### src/rtl/chunked_ripple_subtractor_pkg.sv
// Shared definitions for the chunked ripple subtractor: FSM state encoding
// and the chunk-count / counter-width helpers.
package sub_defs;

    typedef enum logic [1:0] {
        IDLE = 2'd0,
        RUN  = 2'd1,
        DONE = 2'd2
    } state_t;

    function automatic int nchunk(input int bw, input int cw);
        return bw / cw;
    endfunction

    // A single-chunk build still needs a 1-bit counter.
    function automatic int cnt_width(input int n);
        return (n <= 1) ? 1 : $clog2(n);
    endfunction

endpackage

### src/rtl/chunked_ripple_subtractor_borrow_cell.sv
// One bit of the ripple-borrow chain: borrow out from generate/propagate
// terms and the borrow coming from the bit below.
module borrow_cell (
    input  logic Gi,
    input  logic Pi,
    input  logic Bp,
    output logic Bout
);

    assign Bout = Gi | (Pi & Bp);

endmodule

### src/rtl/chunked_ripple_subtractor.sv
// Multi-cycle subtractor: diff = A - B - bin, one CW-bit chunk per clock,
// borrow carried between chunks in a register. Optional SUB_OVF_FLAG_EN adds a
// registered signed-overflow flag on port ovf.
module chunked_ripple_subtractor
    import sub_defs::*;
#(
    parameter int BW = 32,
    parameter int CW = 8
) (
    input  logic        CLK,
    input  logic        RESETn,
    input  logic        in_valid,
    output logic        in_ready,
    input  logic [BW:1] A,
    input  logic [BW:1] B,
    input  logic        bin,
    output logic        out_valid,
    input  logic        out_ready,
    output logic [BW:1] diff,
    output logic        bout
`ifdef SUB_OVF_FLAG_EN
    ,
    output logic        ovf
`endif
);

    localparam int NCHUNK = nchunk(BW, CW);
    localparam int CNTW   = cnt_width(NCHUNK);

    state_t            state_reg, state_next;
    logic [CNTW-1:0]   cnt_reg;
    logic [BW:1]       a_reg, b_reg, diff_reg, diff_next;
    logic              borrow_reg, bout_reg;
    logic [CW-1:0]     a_chunk, b_chunk, g_chunk, p_chunk, d_chunk;
    logic [CW:0]       bc;
    logic              last_chunk;
`ifdef SUB_OVF_FLAG_EN
    logic              ovf_reg;
`endif

    assign last_chunk = (cnt_reg == CNTW'(NCHUNK - 1));

    // Select the operand chunk addressed by the counter.
    always_comb begin
        a_chunk = '0;
        b_chunk = '0;
        for (int k = 0; k < NCHUNK; k++) begin
            if (cnt_reg == CNTW'(k)) begin
                a_chunk = a_reg[k*CW+1 +: CW];
                b_chunk = b_reg[k*CW+1 +: CW];
            end
        end
    end

    assign bc[0] = borrow_reg;

    genvar gi;
    generate
        for (gi = 0; gi < CW; gi++) begin : g_bit
            assign g_chunk[gi] = ~a_chunk[gi] & b_chunk[gi];
            assign p_chunk[gi] = ~(a_chunk[gi] ^ b_chunk[gi]);
            assign d_chunk[gi] = a_chunk[gi] ^ b_chunk[gi] ^ bc[gi];
            borrow_cell u_cell (
                .Gi   (g_chunk[gi]),
                .Pi   (p_chunk[gi]),
                .Bp   (bc[gi]),
                .Bout (bc[gi+1])
            );
        end
    endgenerate

    // Write the freshly computed chunk back into its slot of diff.
    always_comb begin
        diff_next = diff_reg;
        for (int k = 0; k < NCHUNK; k++) begin
            if (cnt_reg == CNTW'(k)) begin
                diff_next[k*CW+1 +: CW] = d_chunk;
            end
        end
    end

    always_comb begin
        state_next = state_reg;
        case (state_reg)
            IDLE:    if (in_valid)   state_next = RUN;
            RUN:     if (last_chunk) state_next = DONE;
            DONE:    if (out_ready)  state_next = IDLE;
            default:                 state_next = IDLE;
        endcase
    end

    always_ff @(posedge CLK or negedge RESETn) begin
        if (!RESETn) begin
            state_reg  <= IDLE;
            cnt_reg    <= '0;
            a_reg      <= '0;
            b_reg      <= '0;
            diff_reg   <= '0;
            borrow_reg <= 1'b0;
            bout_reg   <= 1'b0;
`ifdef SUB_OVF_FLAG_EN
            ovf_reg    <= 1'b0;
`endif
        end else begin
            state_reg <= state_next;
            case (state_reg)
                IDLE: begin
                    if (in_valid) begin
                        a_reg      <= A;
                        b_reg      <= B;
                        borrow_reg <= bin;
                        cnt_reg    <= '0;
                    end
                end
                RUN: begin
                    diff_reg   <= diff_next;
                    borrow_reg <= bc[CW];
                    if (last_chunk) begin
                        bout_reg <= bc[CW];
`ifdef SUB_OVF_FLAG_EN
                        ovf_reg  <= (a_reg[BW] ^ b_reg[BW]) & (a_reg[BW] ^ d_chunk[CW-1]);
`endif
                    end else begin
                        cnt_reg <= cnt_reg + 1'b1;
                    end
                end
                default: ;
            endcase
        end
    end

    assign in_ready  = (state_reg == IDLE);
    assign out_valid = (state_reg == DONE);
    assign diff      = diff_reg;
    assign bout      = bout_reg;
`ifdef SUB_OVF_FLAG_EN
    assign ovf       = ovf_reg;
`endif

endmodule

### config.mk
export PLATFORM = ihp-sg13g2
export DESIGN_NAME = chunked_ripple_subtractor
export DESIGN_NICKNAME = d
export VERILOG_FILES = /design/src/rtl/chunked_ripple_subtractor_pkg.sv /design/src/rtl/chunked_ripple_subtractor_borrow_cell.sv /design/src/rtl/chunked_ripple_subtractor.sv
export SDC_FILE = /design/constraint.sdc
export NUM_CORES = 1
export LEC_CHECK = 0
export ABC_CLOCK_PERIOD_IN_PS = 1800
export BUFFER_PORTS_ARGS = -buffer_cell sg13g2_buf_2
export CELL_PAD_IN_SITES_DETAIL_PLACEMENT = 1
export CELL_PAD_IN_SITES_GLOBAL_PLACEMENT = 1
export CORE_MARGIN = 24
export CORE_UTILIZATION = 46
export DETAILED_ROUTE_END_ITERATION = 7
export PLACE_DENSITY_LB_ADDON = 0.1
export REMOVE_ABC_BUFFERS = 1
export SLEW_MARGIN = 20
export SYNTH_ARGS = -nofsm -noshare
export SYNTH_HDL_FRONTEND = slang
export SYNTH_SLANG_ARGS = --single-unit
export TNS_END_PERCENT = 50
### constraint.sdc
create_clock -name CLK -period 1.8 [get_ports CLK]
set_input_delay 0.27 -clock CLK [delete_from_list [all_inputs] [get_ports CLK]]
set_output_delay 0.27 -clock CLK [all_outputs]
set_load 0.05 [all_outputs]
==> results of run 1 <==
[cell type report]
type / count / area share [%]
clock buffer: 17 / 6.58
clock inverter: 10 / 0.478
inverter: 6 / 0.287
multi-input combinational: 311 / 35.3
sequential: 102 / 43.8
timing repair buffer: 178 / 13.5
[per-stage QoR]
step                TNS (ns)  util [%]  instance area, um^2  hold slack (ns)  cells
CTS                        0      56.8                11300            0.134    618
floorplan             -64.24         -                 9060            0.288    419
global placement           0      52.7                10500            0.270    591
finish                     0      57.2                11400            0.156    624
global route               0      57.2                11400            0.117    624
detailed placement         0      52.7                10500            0.275    591
[worst max-delay path by stage]
stage | end | slack [ns] | cells after the start
global route | borrow_reg | 0.002 | 8
global placement | borrow_reg | 0.07 | 8
detailed placement | borrow_reg | 0.01 | 8
floorplan | diff[29] | -0.93 | 6
CTS | borrow_reg | 0.01 | 8
finish | bout | 0.1 | 8
[layout by cell type, fill, tap and decap left out, drive strengths merged, types with 8 or more instances in the layout]
| master | count |
|---|---|
| nand2b | 15 |
| nor3 | 17 |
| o21ai | 37 |
| a21oi | 10 |
| mux4 | 16 |
| mux2 | 70 |
| nand3 | 25 |
| nor2b | 9 |
| nand3b | 9 |
| nor2 | 19 |
| nor4 | 9 |
| inv | 16 |
| a22oi | 8 |
| nand2 | 36 |
| dfrbpq | 102 |
| buf | 195 |
[layer usage]
| metal | GRT usage [%] | share of wire (%) |
|---|---|---|
| Metal5 | 0 | 0 |
| Metal4 | 0 | 1.1 |
| Metal3 | 12.6 | 46 |
| Metal2 | 18.2 | 53 |
[kinds of logic after synthesis]
group / count (synthesis)
compound gates: 68
xor+xnor: 10
buf+inv: 42
flops: 102
mux: 86
simple gates: 147
[timing repair]
action                                 in CTS  in global routing
endpoints found under the hold margin       0                  0
setup endpoints to repair                   0                 18
hold buffers                                0                  0
gates resized for setup                     0                  9
setup buffers                               0                  6
==> results.tsv, run 1 <==
stage	metric	value	unit
route	wirelength	19.9	mm
final_layout	multi_input_area	4030	um^2
worst_hold_path	min-delay-start	A[32]	
timing	setup_ws	0.0988	ns
route	metal2Wirelength	10.5	mm
yosys	synth_mux_area_share	20.0	%
yosys	synth_top_cell_area_share	53.1	%
clocking	root_buffer	buf_8	
worst_hold_path	hp-class	in -> reg	
place	dpl.hpwl	15.7	mm
setup_path	reg2regPathDepth	8	
setup_path	r2r_start	cnt_reg[1]	
final_layout	fin_nets	685	
final_layout	fillCellCount	1220	
setup_path	crit_path_max_incr_delay	0.27	ns
setup_path	start_kind	flip-flop	
die	die_h	191	um
timing	clock_skew	0.0187	ns
clocking	cts_tree	done	
route	drtAntennaViolNets	0	
setup_path	cp-startpoint	cnt_reg[1]	
yosys	synth-compound-area-share	7.35	%
global_routing	grt_usage	7.55	%
yosys	synth_comb_area_leader	multiplexers	
global_routing	grt_pass1_vias	4389	
timing	worst_pin_slew	0.428	ns
route	firstDrtPassIters	4	
yosys	yosysUniqueCellTypes	30	
timing	period_share	94.5	%
job	drv_cap	0	
setup_path	cp.arrival	1.90	ns
final_layout	final-seq-area	5000	um^2
die	rows	37	
setup_path	cp.required	2.00	ns
timing	drv_fanout	1	
final_layout	drive_above_1_share	21.8	%
timing	setup_viol	0	
setup_path	critPathSlowestCell	dfrbpq_1	
yosys	syn_inst	455	
clocking	path_clk_slew	0.03	ns
place	gp_congestion	0.534	
final_layout	diodes	0	
yosys	yosys.area.top_type	dfrbpq_1	
timing	rsz0062_at_grt	false	
yosys	ys_top_cells_by_count	dfrbpq_1, mux2_1, o21ai_1, nand2_1	
yosys	yosysMostFrequentCell	dfrbpq_1	
route	dr_wl_metal3	9.23	mm
route	drcViolationCount	0	
worst_hold_path	whs_endpoint	a_reg[32]	
global_routing	grt_pass1_wl	30.9	mm
clocking	cts_sinks	102	
route	drt_iter0_markers	213	
die	die_area	36500	um^2
route	dr_total_vias	3916	
yosys	ys.flop_type	dfrbpq_1	
route	wl_metal4	218	um
yosys	synthSimpleGateAreaFrac	13.9	%
yosys	ys_ff_latch	102	
setup_path	endpoint_kind	flip-flop	
yosys	synthTopCellsByArea	dfrbpq_1, mux2_1, mux4_1	
timing	hold_viol	0	
setup_path	crit_buf_inv	2	
clocking	clk_path_buf_depth	2	
die	die-width	191	um
die	initial_core_util	47.2	%
setup_path	crit_type	reg -> reg	
setup_path	rrSetupSlack	0.1	ns
global_routing	grt_max_degree	17	
clocking	numCtsBuffers	17	
die	pin_count	104	
setup_path	path_cells	buf_4, buf_2, mux4_1, xnor2_1, nand3_1, a21o_2, o21ai_1, and3_1	
setup_path	cp_max_fo	8	
run_status	failed_checks	fanout limit	
place	port_buffers	103	
worst_hold_path	min_path_cells	2	
place	pre_cts_ws	0.0118	ns
yosys	syn_avg_cell_area	20.7	um^2
timing	timing.final.crit_period	1.70	ns
setup_path	reg2reg_to	bout	
yosys	synth_xor_area_share	1.54	%
global_routing	antenna_found_initial	0	
route	vias_per_cell	6.28	
timing	slew_headroom	82.9	%
die	taps	0	
yosys	yosysWarnings	1	
setup_path	critPathTopFamily	compound AO/OA/AOI/OAI gates	
final_layout	area_delta_synth_final	21.1	%
die	core_area	19900	um^2
yosys	ys_seq_area_share	53.1	%
global_routing	grt_remaining_overflow	0	
run_status	outcome	finished with violations	
timing	slew_viol_final	0	
clocking	clkLatencyLatePin	0.31	ns
timing	fmax	588	MHz
clocking	htree_levels	4	
route	wire_per_inst	31.9	um
yosys	synth_area	9410	um^2
Power of run 1 is not shown: default switching activity piles up to over one toggle a cycle in this logic, so the estimate is an artifact.
==> run 2: changes to the inputs <==
- GPL_TIMING_DRIVEN: unset -> 0
==> run 2 against run 1 <==
  * The run ends with fanout limit, setup timing unresolved
  * Non-clock buffer count is 31 higher
  * Utilization is 2.3 points higher
  * Fmax is 10% lower
  * Register-to-register slack worse by 0.20 ns
  * Via count is 8.6% higher
  * Worst hold slack better by 0.0068 ns
  * Die area stayed put
  * Critical path depth is 8 higher
  * Global-route usage is 0.55 points higher
==> results.tsv, run 2 (same netlist as run 1, synthesis figures left out) <==
stage	metric	value	unit	change
setup_path	reg2regPathDepth	16		+8
clocking	cts_tree	done		
final_layout	area_delta_synth_final	26.0	%	
clocking	htree_levels	4		unchanged
die	pin_count	104		unchanged
route	drcViolationCount	0		unchanged
final_layout	drive_above_1_share	23.4	%	+1.6 points
setup_path	cp.required	1.97	ns	-0.03 ns
final_layout	fin_nets	716		+4.5%
timing	timing.final.crit_period	1.90	ns	+0.199 ns
setup_path	cp.arrival	2.07	ns	+0.17 ns
timing	slew_viol_final	0		unchanged
timing	hold_viol	0		unchanged
route	wire_per_inst	34.6	um	+8.5%
die	taps	0		unchanged
setup_path	start_kind	flip-flop		
global_routing	grt_usage	8.11	%	+0.55 points
die	die-width	191	um	unchanged
setup_path	cpMostUsedCell	buf_1		
timing	worst_pin_slew	0.468	ns	+0.0409 ns
place	dpl.hpwl	16.8	mm	+6.6%
clocking	cts_sinks	102		unchanged
run_status	outcome	finished with violations		
setup_path	crit_type	reg -> reg		
timing	tns	-0.100	ns	-0.100 ns
place	place_inst	585		-1.0%
place	gp_congestion	0.533		-0.19%
clocking	ctsHoldBuffers	0		unchanged
final_layout	fin_cells	655		+5.0%
timing	setup_viol	1		+1
route	dr_total_vias	4251		+8.6%
global_routing	grt_remaining_overflow	0		unchanged
place	port_buffers	103		unchanged
final_layout	final_common_cell	buf_2		
die	initial_core_util	47.2	%	unchanged
global_routing	grt_pass1_vias	4477		+2.0%
clocking	path_clk_slew	0.03	ns	about the same
timing	whs	0.162	ns	+0.00683 ns
final_layout	mostFrequentLayoutCells	buf_2, dfrbpq_1, buf_1		
clocking	clkLatencyLatePin	0.30	ns	about the same
timing	drv_fanout	1		unchanged
global_routing	grt_pass1_wl	32.8	mm	+6.4%
timing	setup_ws	-0.100	ns	-0.199 ns
global_routing	antenna_found_initial	0		unchanged
die	die_h	191	um	unchanged
timing	clock_skew	0.00921	ns	-0.00944 ns
worst_hold_path	min_path_cells	2		unchanged
route	firstDrtPassIters	4		unchanged
setup_path	critPathSlowestCell	mux4_1		
global_routing	grt_max_degree	17		unchanged
setup_path	cp_max_fo	8		unchanged
job	drv_cap	0		unchanged
clocking	numCtsBuffers	17		unchanged
clocking	clk_path_buf_depth	2		unchanged
route	vias_per_cell	6.49		+3.4%
run_status	failed_checks	fanout limit, setup timing		
route	wirelength	22.7	mm	+14%
setup_path	path_cells	buf_16, mux4_1, buf_1, buf_1, buf_1, buf_1, buf_1, buf_1, buf_1, buf_1, buf_1, buf_1, buf_2, nand3_1, a21o_1, nand3_1		
clocking	root_buffer	buf_8		
worst_hold_path	hp-class	in -> reg		
die	core_area	19900	um^2	unchanged
die	rows	37		unchanged
setup_path	reg2reg_to	diff[30]		
worst_hold_path	min-delay-start	A[26]		
timing	period_share	106	%	+11 points
timing	slew_headroom	81.3	%	-1.6 points
timing	rsz0062_at_grt	true		
final_layout	post-route-util	59.5	%	+2.3 points
timing	fmax	526	MHz	-10%
die	die_area	36500	um^2	unchanged
final_layout	diodes	0		unchanged
setup_path	r2r_start	cnt_reg[0]		
setup_path	rrSetupSlack	-0.10	ns	-0.20 ns
setup_path	endpoint_kind	flip-flop		
route	drtAntennaViolNets	0		unchanged
setup_path	crit_path_max_incr_delay	0.26	ns	about the same
worst_hold_path	whs_endpoint	a_reg[26]		
route	drt_iter0_markers	202		-5.2%
[run 2: layer usage]
layer	wire length, um	global-route usage [%]
Metal5	0	0
Metal4	698	0.0736
Metal3	10200	13.2
Metal2	11800	19.8
[run 2: worst max path at each step]
stage	start	cells after the start	end	slack [ns]
after detailed placement	cnt_reg[0]	10	diff[13]	-0.77
after global placement	cnt_reg[0]	6	diff[21]	-1.89
after floorplan	cnt_reg[0]	6	diff[29]	-0.93
after global routing	cnt_reg[0]	16	diff[30]	-0.24
after CTS	cnt_reg[0]	10	diff[13]	-0.009
final	cnt_reg[0]	16	diff[30]	-0.10
[run 2: metrics by stage]
| stage | setup slack [ns] | instance area (um^2) |
|---|---|---|
| 3_5_place_dp | -0.774 | 10400 |
| 6_report | -0.100 | 11900 |
| 5_1_grt | -0.240 | 11900 |
| 2_1_floorplan | -0.926 | 9060 |
| 4_1_cts | -0.00942 | 11400 |
| 3_3_place_gp | -1.89 | 9990 |
[run 2: worst max-delay path, delay by kind of cell, from the launching register on]
family / cells / cell delay (ns)
AOI/OAI and AO/OA: 1 / 0.13
buffers and inverters: 12 / 1.05
DFF: 1 / 0.22
muxes: 1 / 0.26
and+or+nand+nor: 2 / 0.12
[run 2: area by class of cell]
class | count | area, um^2
sequential | 102 | 5000
timing repair buffer | 209 | 1940
clock buffer | 17 | 749
multi-input combinational | 311 | 4080
inverter | 6 | 32.7
clock inverter | 10 | 54.4
fill | 1218 | 8080
[run 2: timing repair]
| action | CTS | global route |
|---|---|---|
| resized for setup | 23 | 30 |
| setup endpoints to repair | 30 | 18 |
| setup buffers | 11 | 34 |
| pin swaps | 4 | 11 |
Power of run 2 is left out for the same reason.
==> run 3: changes to the inputs <==
- REMOVE_ABC_BUFFERS: 1 -> unset
==> run 3 against run 2 <==
  * Utilization is 1.8 points higher
  * Cell area is 3.0% higher
  * Sequential share of layout area down 1.2 points
  * Global-route usage is 0.28 points higher
  * Worst setup slack better by 0.11 ns
  * Non-clock buffer count is 20 higher
  * Critical path type unchanged
  * Die area is the same
  * Via count increased by 1.0%
  * First-iteration DRC count increased by 2.5%
  * Worst hold slack got worse by 0.0012 ns
  * The flow finishes with violations (fanout limit)
  * Critical endpoint is now diff[24]
  * Fmax is 6.3% higher
==> results.tsv, run 3 (same netlist as run 1, synthesis figures left out) <==
stage	metric	value	unit	change
run_status	outcome	finished with violations		
run_status	failed_checks	fanout limit		
setup_path	endpoint_kind	flip-flop		
global_routing	grt_pass1_vias	4658		+4.0%
clocking	root_buffer	buf_8		
setup_path	cp.arrival	1.96	ns	-0.11 ns
job	drv_cap	0		unchanged
place	port_buffers	103		unchanged
route	vias_per_cell	6.36		-2.0%
route	dr_total_vias	4294		+1.0%
clocking	cts_sinks	102		unchanged
clocking	cts_tree	done		
clocking	htree_levels	4		unchanged
clocking	clk_path_buf_depth	2		unchanged
die	die_h	191	um	unchanged
setup_path	start_kind	flip-flop		
timing	drv_fanout	1		unchanged
setup_path	crit_path_max_incr_delay	0.19	ns	-0.07 ns
clocking	numCtsBuffers	17		unchanged
timing	rsz0062_at_grt	true		
setup_path	r2r_start	cnt_reg[1]		
setup_path	crit_type	reg -> reg		
die	die_area	36500	um^2	unchanged
global_routing	grt_pass1_wl	34.1	mm	+3.7%
worst_hold_path	whs_endpoint	a_reg[28]		
die	taps	0		unchanged
final_layout	area_delta_synth_final	29.9	%	
yosys	syn-num-nets	524		
die	pin_count	104		unchanged
timing	setup_viol	0		-1
setup_path	critPathSlowestCell	dfrbpq_2		
setup_path	critPathTopFamily	buffers and inverters		
die	rows	37		unchanged
timing	slew_viol_final	0		unchanged
worst_hold_path	hp-class	in -> reg		
timing	worst_pin_slew	0.430	ns	-0.0390 ns
global_routing	grt_remaining_overflow	0		unchanged
timing	period_share	99.4	%	-6.2 points
place	gp_congestion	0.546		+2.6%
timing	clock_skew	0.0118	ns	+0.00260 ns
route	drcViolationCount	0		unchanged
setup_path	rrSetupSlack	0.01	ns	+0.11 ns
final_layout	mostFrequentLayoutCells	buf_2, dfrbpq_1, buf_1		
timing	slew_headroom	82.9	%	+1.6 points
final_layout	diodes	0		unchanged
die	initial_core_util	47.2	%	unchanged
setup_path	reg2regPathDepth	15		-1
timing	hold_viol	0		unchanged
clocking	ctsHoldBuffers	0		unchanged
global_routing	grt_max_degree	17		unchanged
timing	timing.final.crit_period	1.79	ns	-0.112 ns
worst_hold_path	min_path_cells	2		unchanged
worst_hold_path	min-delay-start	A[28]		
place	dpl.hpwl	17.6	mm	+5.0%
final_layout	drive_above_1_share	24.9	%	+1.5 points
global_routing	grt_usage	8.39	%	+0.28 points
route	drt_iter0_markers	207		+2.5%
setup_path	reg2reg_to	diff[24]		
setup_path	cp_max_fo	8		unchanged
clocking	path_clk_slew	0.03	ns	about the same
route	drtAntennaViolNets	0		unchanged
clocking	clkLatencyLatePin	0.30	ns	about the same
die	die-width	191	um	unchanged
route	firstDrtPassIters	4		unchanged
final_layout	fin_nets	736		+2.8%
die	core_area	19900	um^2	unchanged
final_layout	final_common_cell	buf_2		
timing	whs	0.161	ns	-0.00119 ns
setup_path	path_cells	buf_8, buf_8, mux4_1, buf_2, buf_4, nand2b_1, buf_2, buf_4, a221oi_1, buf_2, buf_8, or3_1, buf_1, a22oi_1, nand3_1		
route	wirelength	22.9	mm	+1.1%
setup_path	crit_buf_inv	9		-3
route	wire_per_inst	34.0	um	-1.9%
global_routing	antenna_found_initial	0		unchanged
setup_path	cp.required	1.98	ns	about the same
timing	fmax	559	MHz	+6.3%
## run 3: layer usage
layer / vias up / part of all wire (%) / wire length, um / global-route usage (%)
Metal1: 2189 / - / - / -
Metal2: 2014 / 53 / 12200 / 20.8
Metal3: 87 / 44 / 10100 / 13.4
Metal4: 4 / 3.1 / 717 / 0.0736
Metal5: - / 0.048 / 11 / 0
## run 3: cell type report
class,count,area [um^2]
buffer,34,399
clock buffer,17,749
clock inverter,10,54.4
fill,1215,7720
inverter,6,32.7
multi-input combinational,311,4080
sequential,102,5000
timing repair buffer,195,1900
## run 3: timing repair
item                                    CTS  global route
gates resized for setup                  35            25
setup buffers                            26            23
pin swaps                                11             7
endpoints found under the setup margin   36            27
## run 3: worst register-to-register path, stage by stage (launching register included)
cell and delay (ns):
dfrbpq_2 0.19, buf_8 0.08, buf_8 0.09, mux4_1 0.18
buf_2 0.11, buf_4 0.10, nand2b_1 0.04, buf_2 0.08
buf_4 0.11, a221oi_1 0.05, buf_2 0.11, buf_8 0.09
or3_1 0.19, buf_1 0.09, a22oi_1 0.08, nand3_1 0.09
## run 3: worst max-delay path by stage
stage,slack (ns),from,to,cells after the start
after floorplan,0.33,cnt_reg[0],diff[21],9
after global placement,-0.006,cnt_reg[0],diff[8],10
after detailed placement,-0.87,cnt_reg[1],diff[24],14
after CTS,-0.04,cnt_reg[0],diff[29],11
after global routing,-0.04,cnt_reg[0],diff[22],13
final,0.01,cnt_reg[1],diff[24],15
## run 3: stage by stage
stage	TNS, ns	util, %	std cells	setup WS, ns	cell area [um^2]
floorplan	0	-	455	0.327	9410
global placement	-0.0106	51.9	558	-0.00615	10300
detailed placement	-18.91	53.6	606	-0.870	10700
CTS	-0.160	59.6	654	-0.0421	11900
global route	-0.262	61.3	675	-0.0383	12200
finish	0	61.3	675	0.0117	12200
Power of run 3 is left out for the same reason.
